**config.mk**
```make
export PLATFORM = asap7
export DESIGN_NAME = dcim_accumulator
export DESIGN_NICKNAME = d
export VERILOG_FILES = /design/src/rtl/dcim_accumulator.sv
export SDC_FILE = /design/constraint.sdc
export NUM_CORES = 1
export LEC_CHECK = 0
export BUFFER_PORTS_ARGS = -buffer_cell BUFx4_ASAP7_75t_R
export CAP_MARGIN = 5
export CORE_AREA = 1 1 25.9 26.1
export CORNER = TC
export CTS_CLUSTER_SIZE = 8
export DETAILED_ROUTE_END_ITERATION = 10
export DIE_AREA = 0 0 26.9 27.1
export PLACE_DENSITY = 0.79
export SLEW_MARGIN = 20
export SYNTH_ARGS = -nofsm -noshare
export SYNTH_HDL_FRONTEND = slang
export SYNTH_SLANG_ARGS = --single-unit
```
**constraint.sdc**
```tcl
# times in ps, capacitances in fF
create_clock -name clk -period 450 [get_ports clk]
set_clock_uncertainty 5 [all_clocks]
set_input_delay 45 -clock clk [delete_from_list [all_inputs] [get_ports clk]]
set_output_delay 45 -clock clk [all_outputs]
set_load 2 [all_outputs]
```
**src/rtl/dcim_accumulator.sv**
```systemverilog
// dcim_accumulator: sums VEC_LEN unsigned products per result and queues each
// completed sum in a small first-word fall-through result FIFO.
// Optional feature: define DCIM_ACC_DROP_CNT_EN to add the drop_cnt output,
// a saturating count of results lost to a full FIFO.
module dcim_accumulator #(
  parameter int PROD_WIDTH = 64,
  parameter int ACC_WIDTH  = 72,
  parameter int VEC_LEN    = 64,
  parameter int FIFO_DEPTH = 4
) (
  input  logic                       clk,
  input  logic                       rst,
  input  logic                       init_done,
  input  logic                       in_valid,
  input  logic [PROD_WIDTH-1:0]      in_data,
  output logic                       out_valid,
  input  logic                       out_ready,
  output logic [ACC_WIDTH-1:0]       out_data,
  output logic [$clog2(VEC_LEN)-1:0] vec_idx,
  output logic                       overflow
`ifdef DCIM_ACC_DROP_CNT_EN
  ,
  output logic [15:0]                drop_cnt
`endif
);

  localparam int IDX_W = $clog2(VEC_LEN);
  localparam int PTR_W = $clog2(FIFO_DEPTH);
  localparam int CNT_W = PTR_W + 1;

  typedef enum logic {IDLE, ACC} state_e;

  state_e                 state_q;
  logic [ACC_WIDTH-1:0]   acc_q;
  logic [IDX_W-1:0]       idx_q;
  logic [ACC_WIDTH-1:0]   sum;
  logic                   take, last, push, pop, wr_en, drop;

  logic [ACC_WIDTH-1:0]   mem_q [FIFO_DEPTH];
  logic [PTR_W-1:0]       wr_q, wr_d, rd_q, rd_d;
  logic [CNT_W-1:0]       cnt_q, cnt_d;
  logic                   full, empty;
  logic                   ovf_q;

  // A product only counts while the array is running; sum is the would-be total.
  assign sum   = acc_q + ACC_WIDTH'(in_data);
  assign take  = (state_q == ACC) && init_done && in_valid;
  assign last  = (idx_q == IDX_W'(VEC_LEN - 1));
  assign push  = take && last;
  assign full  = (cnt_q == CNT_W'(FIFO_DEPTH));
  assign empty = (cnt_q == '0);
  assign pop   = out_ready && !empty;
  // A pop in the same cycle frees the slot, so a full FIFO still accepts.
  assign wr_en = push && (!full || pop);
  assign drop  = push && full && !pop;

  // Run/idle FSM with the running partial sum and product index.
  always_ff @(posedge clk) begin
    if (rst) begin
      state_q <= IDLE;
      acc_q   <= '0;
      idx_q   <= '0;
    end else begin
      case (state_q)
        IDLE: begin
          if (init_done) state_q <= ACC;
        end
        ACC: begin
          if (!init_done) begin
            // Array left RUN: partial vector is meaningless, drop it.
            state_q <= IDLE;
            acc_q   <= '0;
            idx_q   <= '0;
          end else if (in_valid) begin
            if (last) begin
              acc_q <= '0;
              idx_q <= '0;
            end else begin
              acc_q <= sum;
              idx_q <= idx_q + 1'b1;
            end
          end
        end
        default: state_q <= IDLE;
      endcase
    end
  end

  // FIFO pointer/occupancy next state.
  always_comb begin
    wr_d  = wr_q;
    rd_d  = rd_q;
    cnt_d = cnt_q;
    if (wr_en) wr_d = wr_q + 1'b1;
    if (pop)   rd_d = rd_q + 1'b1;
    case ({wr_en, pop})
      2'b10:   cnt_d = cnt_q + 1'b1;
      2'b01:   cnt_d = cnt_q - 1'b1;
      default: cnt_d = cnt_q;
    endcase
  end

  // FIFO pointer/occupancy registers.
  always_ff @(posedge clk) begin
    if (rst) begin
      wr_q  <= '0;
      rd_q  <= '0;
      cnt_q <= '0;
    end else begin
      wr_q  <= wr_d;
      rd_q  <= rd_d;
      cnt_q <= cnt_d;
    end
  end

  // FIFO storage; contents are don't-care until written since empty masks the head.
  always_ff @(posedge clk) begin
    if (wr_en) mem_q[wr_q] <= sum;
  end

  // Sticky overflow: only reset clears it.
  always_ff @(posedge clk) begin
    if (rst)       ovf_q <= 1'b0;
    else if (drop) ovf_q <= 1'b1;
  end

`ifdef DCIM_ACC_DROP_CNT_EN
  logic [15:0] drop_cnt_q;

  // Saturating count of dropped results.
  always_ff @(posedge clk) begin
    if (rst)                               drop_cnt_q <= '0;
    else if (drop && drop_cnt_q != 16'hFFFF) drop_cnt_q <= drop_cnt_q + 16'd1;
  end

  assign drop_cnt = drop_cnt_q;
`endif

  assign out_valid = !empty;
  assign out_data  = empty ? '0 : mem_q[rd_q];
  assign vec_idx   = idx_q;
  assign overflow  = ovf_q;

endmodule

```
==> flow_summary.json, run 1 <==
{
  "outcome": "complete, but fails checks",
  "failed_checks": "negative setup slack",
  "crit_path_start_kind": "flip-flop",
  "rsz0062_at_grt": "yes",
  "pre_cts_ws_ps": -29.6,
  "clkTransAtPathRegs_ps": 11,
  "num_vias": 26700,
  "maxCapViolCount": 0,
  "syn_area_um2": 344,
  "num_rows": 92,
  "grt_usage_pct": 13.6,
  "grt_max_degree": 73,
  "holdWs_ps": 7.72,
  "drv_slew": 0,
  "grt_pass1_vias": 24300,
  "portBuffers": 148,
  "wirelength_um": 8500,
  "holdPathStages": 4,
  "die_area_um2": 729,
  "drt_first_pass_iters": 4,
  "cp.depth": 13,
  "reg2regPathDepth": 13,
  "ctsLongestPathBuffers": 3,
  "ys_dominant_reg_cell": "DFFHQNx1",
  "worst_path_max_delay_cell": "DFFHQNx1",
  "critPathCaptureType": "flip-flop",
  "design_area_um2": 381,
  "ios": 149,
  "cts_made_buffers": 53,
  "fin_crit_sh_pct": 101,
  "die_h_um": 27.1,
  "root_buffer": "BUFx8",
  "synth_area_leaders": "DFFHQNx1 32%, AND2x2 8.2%, AO21x1 7.4%",
  "min_period_ps": 455,
  "drc": 0,
  "max_freq_ghz": 2.20,
  "core-area_um2": 617,
  "die_w_um": 26.9,
  "fin_ws_ps": -4.85,
  "nets": 3053,
  "cp_data_arrival_time_ps": 528,
  "syn_nets": 2914,
  "drt-initial-drc-count": 735,
  "start_util_pct": 55.7,
  "grt_pass1_wl_um": 12800,
  "critical_path.cell_chain": "NOR2x1 -> FAx1 -> INVx1 -> MAJx2 -> AO221x1 -> OA211x2 -> BUFx3 -> OA21x2 -> OA21x2 -> OR3x1 -> OR4x1 -> OA211x2 -> AOI21x1",
  "cts_num_sinks": 377,
  "yosysSeqAreaShare_pct": 32.0,
  "synth_area_leader_cell": "DFFHQNx1",
  "ir_drop_v": 0.00375,
  "cp_max_fo": 3,
  "powerDensity_mw_per_mm2": 8470,
  "globalplace.congestion": 0.640,
  "yosys_warnings": 1,
  "hold_violations": 0,
  "p_leak_nw": 412,
  "viasPerCell": 8.39,
  "hold_path.class": "primary input to flip-flop",
  "cts_tree": "done",
  "dpl.hpwl_um": 6040,
  "synth-async-reset-ratio_pct": 0,
  "max_stage_delay_ps": 56,
  "critPathTopFamily": "compound AO/OA/AOI/OAI gates",
  "worst_slew_pin_slew_ps": 173,
  "crit_required_ps": 523,
  "ys_ff_latch": 377,
  "grt_overflow": 0,
  "synthMostInstantiatedCell": "DFFHQNx1",
  "area_growth_pct": 10.8,
  "drive_above_1_share_pct": 43.7,
  "max_slew_margin_pct": 45.9,
  "cp_num_buf_inv": 2,
  "netlist_instances": 2844,
  "critPathKind": "flip-flop to flip-flop",
  "cts_max_level": 2,
  "antennaDiodeCount": 0,
  "clkLatencyLatePin_ps": 101,
  "syn_area_per_cell_um2": 0.121,
  "ys_types": 44,
  "setup_violations": 4,
  "dpl_cell_area_um2": 361,
  "synth_commonest_cells": "377 x DFFHQNx1, 323 x AND2x2, 289 x AO21x1",
  "wl_per_cell_um": 2.67,
  "netlist.area_leader.share_pct": 32.0,
  "ant_nets": 0
}
## stage by stage
| step | cells | setup TNS (ps) | util [%] | power, mW |
|---|---|---|---|---|
| 2_1_floorplan | 2844 | 0 | - | 1.67 |
| 3_3_place_gp | 3096 | -1369 | 58.5 | 1.99 |
| 3_5_place_dp | 3096 | -1509 | 58.5 | 1.99 |
| 4_1_cts | 3175 | -4.30 | 61.6 | 3.24 |
| 5_1_grt | 3182 | -151 | 61.8 | 3.31 |
| 6_report | 3182 | -9.35 | 61.8 | 3.23 |
## final timing paths
check              endpoint  slack, ps  startpoint
setup reg to reg  acc_q[66]         -5    acc_q[0]
setup / recovery  acc_q[66]         -5    acc_q[0]
hold reg to reg    overflow         50    overflow
hold / removal      state_q          8   init_done
## logic make-up after synthesis
family                     after synthesis  share of synthesized area (%)
xor gates and xnor gates               124                           5.80
DFF                                    377                           32.0
AOI/OAI and AO/OA                      905                           28.7
and+or+nand+nor                        971                           25.3
adders and majority gates               30                           1.17
buffers and inverters                  437                           7.05
## report_power, final
| group | internal, mW | switching (mW) | leakage (nW) |
|---|---|---|---|
| Combinational | 0.527 | 0.403 | 302 |
| Clock | 0.822 | 0.441 | 28.0 |
| Sequential | 1.02 | 0.0129 | 81.9 |
## sequential cells by signal, indices dropped and copies added, names as in the netlist, named ones only
signal and count:
cnt_q 3, rd_q 2, acc_q 72, vec_idx 6
state_q 1, mem_q 288, wr_q 2, overflow 1
## area by class of cell
class | instances | area, um^2
clock inverter | 2 | 0.248
sequential | 377 | 110
multi-input combinational | 2030 | 210
fill | 3145 | 236
clock buffer | 68 | 17.9
tap | 184 | 5.37
timing repair buffer | 248 | 25.6
inverter | 273 | 12.0
## routing by layer
metal  track usage (%)  part of all wire (%)  routed length (um)
M2                31.5                    35                2990
M6                   0                 0.012                   1
M4                3.27                    13                1110
M7                   0                     0                   0
M5                2.91                   2.8                 240
M3                28.3                    49                4160
## repair_timing
action | in CTS | in global routing
pin swaps | 6 | 28
resized for setup | 5 | 14
endpoints found under the setup margin | 44 | 115
hold buffers | 6 | 0
setup buffers | 3 | 7
endpoints found under the hold margin | 16 | 0
## worst register-to-register path: stages (launching register included)
cell	delay, ps
DFFHQNx1	56
NOR2x1	19
FAx1	31
INVx1	17
MAJx2	32
AO221x1	28
OA211x2	39
BUFx3	22
OA21x2	26
OA21x2	29
OR3x1	37
OR4x1	42
OA211x2	38
AOI21x1	13
## layout by cell type (no fill, tap or decap), drive strengths merged, types with 92 or more instances in the layout
| master | n |
|---|---|
| BUF | 316 |
| AND2 | 324 |
| XNOR2 | 104 |
| NAND2 | 286 |
| OA211 | 205 |
| INV | 275 |
| AND3 | 92 |
| OA21 | 218 |
| AO21 | 291 |
| NOR2 | 93 |
| DFFHQN | 377 |
No activity file was read; power rests on OpenSTA's default activity.
==> inputs of run 2 (changes only) <==
Settings changed: RECOVER_POWER set to 25.
==> run 2 against run 1 <==
The run still ends with negative setup slack unresolved. Power about the same. Via count up 0.62%. Setup slack improved by 0.99 ps. Sequential cell count unchanged. Cell area about the same. Sequential power barely moved. Die area unchanged. Largest cell class unchanged.
==> flow_summary.json, run 2 (synthesis gave the netlist of run 1 again) <==
{
  "combPwrFrac_pct": 28.8,
  "cts_max_level": 2,
  "die_w_um": 26.9,
  "multi_input_area_um2": 210,
  "wirelength_um": 8520,
  "largest_register_ffs": 288,
  "drt-initial-drc-count": 757,
  "hold_violations": 0,
  "min_period_ps": 454,
  "critPathKind": "flip-flop to flip-flop",
  "m2Wirelength_um": 2990,
  "m4_length_um": 1120,
  "outcome": "complete, but fails checks",
  "switching_share_pct": 26.6,
  "grt_overflow": 0,
  "critPathCaptureType": "flip-flop",
  "ios": 149,
  "core-area_um2": 617,
  "finalPower_mw": 3.23,
  "crit_path_start_kind": "flip-flop",
  "root_buffer": "BUFx8",
  "fill_cells": 3149,
  "max_freq_ghz": 2.20,
  "cts_tree": "done",
  "grt_max_degree": 73,
  "clkTransAtPathRegs_ps": 11,
  "dpl_cell_area_um2": 361,
  "start_util_pct": 55.7,
  "failed_checks": "negative setup slack",
  "grt_pass1_vias": 24300,
  "m3_length_um": 4170,
  "clkLatencyLatePin_ps": 101,
  "ir_drop_v": 0.00377,
  "max_slew_margin_pct": 41.2,
  "drive_above_1_share_pct": 43.6,
  "portBuffers": 148,
  "design_area_um2": 381,
  "setup-tns-final_ps": -7.65,
  "antennaDiodeCount": 0,
  "drt_first_pass_iters": 6,
  "pre_cts_ws_ps": -29.6,
  "dpl.hpwl_um": 6040,
  "die_area_um2": 729,
  "wl_per_cell_um": 2.68,
  "grt_pass1_wl_um": 12800,
  "drv_slew": 0,
  "powerDensity_mw_per_mm2": 8490,
  "final_cell_mix": "375 x DFFHQNx1, 323 x AND2x2, 287 x AO21x1",
  "power_frac_seq_pct": 32.0,
  "num_vias": 26900,
  "ctsLongestPathBuffers": 3,
  "num_rows": 92,
  "cts_made_buffers": 53,
  "setup_violations": 6,
  "final_common_cell": "DFFHQNx1",
  "regMostFlops": "mem_q",
  "rsz0062_at_grt": "yes",
  "maxCapViolCount": 0,
  "hold_path.class": "primary input to flip-flop",
  "worst_slew_pin_slew_ps": 188,
  "globalplace.congestion": 0.640,
  "ant_nets": 0,
  "fin_crit_sh_pct": 101,
  "nets": 3053,
  "viasPerCell": 8.44,
  "area_growth_pct": 10.8,
  "regArea_um2": 110,
  "p_leak_nw": 411,
  "drc": 0,
  "switching_power_uw": 859,
  "cp_data_arrival_time_ps": 527,
  "crit_required_ps": 523,
  "cts_num_sinks": 377,
  "grt_usage_pct": 13.6,
  "power.internal_mw": 2.37,
  "clockPowerShare_pct": 39.1,
  "cp_max_fo": 3,
  "fin_ws_ps": -3.86,
  "die_h_um": 27.1
}
## run 2: area by class of cell
| class | count | share of cell area [%] |
|---|---|---|
| tap | 184 | 1.41 |
| clock inverter | 2 | 0.0651 |
| multi-input combinational | 2030 | 55.1 |
| timing repair buffer | 248 | 6.68 |
| clock buffer | 68 | 4.69 |
| inverter | 273 | 3.16 |
| sequential | 377 | 28.9 |
## run 2: worst paths after layout
path / depth (start not counted) / endpoint / slack (ps) / from
setup reg to reg: 13 / acc_q[66] / -4 / acc_q[0]
hold / removal: 4 / state_q / 8 / init_done
setup / recovery: 13 / acc_q[66] / -4 / acc_q[0]
hold reg to reg: 1 / overflow / 50 / overflow
## run 2: per-layer routing
| metal | up-vias | GRT usage (%) | part of all wire [%] |
|---|---|---|---|
| M1 | 10000 | - | - |
| M6 | 2 | 0 | 0.059 |
| M2 | 14600 | 31.5 | 35 |
| M7 | - | 0 | 0.059 |
| M4 | 239 | 3.27 | 13 |
| M5 | 6 | 2.91 | 2.8 |
| M3 | 1983 | 28.3 | 49 |
## run 2: worst max-delay path, cell delays in order (launching register included)
cell and delay (ps):
DFFHQNx1 55, NOR2x1 19, FAx1 31, INVx1 16, MAJx2 32, AO221x1 28
OA211x2 39, BUFx3 21, OA21x2 26, OA21x2 28, OR3x1 36, OR4x1 41
OA211x2 38, AOI21x1 13
## run 2: power by group through the flow
stage	Sequential, mW	Combinational [mW]	Clock (mW)
5_1_grt	1.04	0.970	1.30
6_report	1.04	0.932	1.26
3_3_place_gp	1.06	0.929	0
4_1_cts	1.04	0.937	1.27
3_5_place_dp	1.06	0.931	0
2_1_floorplan	1.05	0.620	0
## run 2: through the flow
stage          util [%]  hold slack [ps]  cells
2_1_floorplan         -             46.9   2844
3_3_place_gp       58.5             48.8   3096
3_5_place_dp       58.5             49.8   3096
4_1_cts            61.6             1.77   3175
5_1_grt            61.7             1.52   3182
6_report           61.7             7.68   3182
## run 2: timing repair
action	4_1_cts	5_1_grt
endpoints found under the hold margin	16	0
gates resized for setup	5	14
hold buffers	6	0
pin swaps	6	28
setup buffers	3	7
endpoints found under the setup margin	44	115
==> inputs of run 3 (changes only) <==
Settings changed: BUFFER_PORTS_ARGS -buffer_cell BUFx4_ASAP7_75t_R to unset, CORE_AREA 1 1 25.9 26.1 to 1 1 25.7 25.9, DIE_AREA 0 0 26.9 27.1 to 0 0 26.7 26.9, DONT_BUFFER_PORTS set to 1, PLACE_DENSITY 0.79 to 0.77.
==> run 3 against run 2 <==
Die area down 1.5%. Largest cell class unchanged. The run now ends clean. Non-clock buffer count down 145. Critical path depth down 1. Clock power about the same. Cell count down 4.7%. Cell area down 4.0%. Critical path type unchanged. Via count down 3.0%. Power down 7.1%.
==> flow_summary.json, run 3 (synthesis gave the netlist of run 1 again) <==
{
  "postLayoutCoreUtil_pct": 60.4,
  "hold_violations": 0,
  "multi_input_area_um2": 210,
  "root_buffer": "BUFx8",
  "fill_cells": 3012,
  "grt_pass1_vias": 23400,
  "setup-tns-final_ps": 0,
  "rsz0062_at_grt": "yes",
  "num_rows": 91,
  "num_vias": 26000,
  "setup_violations": 0,
  "die_h_um": 26.9,
  "drv_slew": 0,
  "cp_data_arrival_time_ps": 532,
  "final_common_cell": "DFFHQNx1",
  "regArea_um2": 110,
  "critPathKind": "flip-flop to flip-flop",
  "ctsLongestPathBuffers": 3,
  "start_util_pct": 56.8,
  "cts_made_buffers": 53,
  "final_cell_mix": "375 x DFFHQNx1, 323 x AND2x2, 286 x NAND2x1, 286 x AO21x1, 267 x INVx1",
  "drc": 0,
  "critPathCaptureType": "flip-flop",
  "min_period_ps": 449,
  "outcome": "completed",
  "ios": 149,
  "drt-initial-drc-count": 566,
  "crit_path_start_kind": "flip-flop",
  "grt_usage_pct": 13.7,
  "nets": 2908,
  "crit_required_ps": 533,
  "core-area_um2": 605,
  "die_w_um": 26.7,
  "regMostFlops": "mem_q",
  "worst_slew_pin_slew_ps": 215,
  "wirelength_um": 8410,
  "max_slew_margin_pct": 32.7,
  "holdWs_ps": 4.14,
  "drive_above_1_share_pct": 40.7,
  "largest_register_ffs": 288,
  "cts_max_level": 2,
  "portBuffers": 0,
  "die_area_um2": 718,
  "antennaDiodeCount": 0,
  "dpl.hpwl_um": 5890,
  "cts_num_sinks": 377,
  "fin_crit_sh_pct": 99.8,
  "viasPerCell": 8.59,
  "clkLatencyLatePin_ps": 106,
  "grt_overflow": 0,
  "max_freq_ghz": 2.23,
  "grt_max_degree": 74,
  "cp_max_fo": 5,
  "ir_drop_v": 0.00423,
  "p_leak_nw": 389,
  "cts_tree": "done",
  "grt_pass1_wl_um": 12600,
  "powerDensity_mw_per_mm2": 8210,
  "drt_first_pass_iters": 4,
  "globalplace.congestion": 0.638,
  "wl_per_cell_um": 2.77,
  "ant_nets": 0,
  "hold_path.class": "primary input to flip-flop",
  "maxCapViolCount": 0,
  "clkTransAtPathRegs_ps": 11,
  "area_growth_pct": 6.36
}
==> run 3: cell count changes in the layout (fill, tap and decap cells not counted), sizes merged <==
cell  previous run  this run
BUF            316       170
==> run 3: layer usage <==
metal / track usage [%] / routed length [um] / vias to the layer above
M7: 0 / 0 / -
M6: 0 / 1 / 0
M5: 3.08 / 284 / 2
M4: 4.54 / 1200 / 242
M3: 28.1 / 4070 / 1919
M2: 30.8 / 2850 / 14100
M1: - / - / 9739
==> run 3: timing repair <==
action,4_1_cts,5_1_grt
endpoints found under the setup margin,13,52
setup buffers,2,6
pin swaps,1,19
hold buffers,31,0
endpoints found under the hold margin,62,0
gates resized for setup,1,7
==> run 3: final cells by class <==
cell class                 instances  area share [%]
inverter                         273            3.29
clock buffer                      67            4.86
tap                              182            1.45
timing repair buffer             103            2.87
clock inverter                     2          0.0678
multi-input combinational       2030            57.4
sequential                       377            30.1
==> run 3: stage by stage <==
stage                     power (mW)  std cells  instance area, um^2  worst slack (ps)
after floorplan                 1.67       2844                  344             0.445
after global placement          1.76       2926                  344             -2.08
after detailed placement        1.76       2926                  344             -2.35
after CTS                       3.01       3028                  365             0.826
after global routing            3.08       3034                  366             -13.4
final                           3.00       3034                  366             0.773
==> run 3: worst paths after layout <==
kind / endpoint / cells after the start / startpoint / slack, ps
worst max register to register: acc_q[56] / 12 / acc_q[0] / 0.8
worst max-delay path: acc_q[56] / 12 / acc_q[0] / 0.8
worst min register to register: overflow / 1 / overflow / 50
worst min-delay path: mem_q[1][16] / 3 / in_data[16] / 4
==> run 3: power by group <==
part | leakage (nW) | switching, mW | internal, mW
Sequential | 81.9 | 0.0122 | 1.02
Combinational | 280 | 0.364 | 0.346
Clock | 27.9 | 0.438 | 0.820
==> run 3: critical path: stages (launching register included) <==
cell and delay [ps]:
DFFHQNx1 56, NOR2x1 19, FAx1 29, INVx1 16
MAJx2 32, MAJx2 32, AO221x1 39, AO211x2 33
AO222x2 49, NOR2x2 23, OA21x2 28, XNOR2x2 40
AO32x1 32
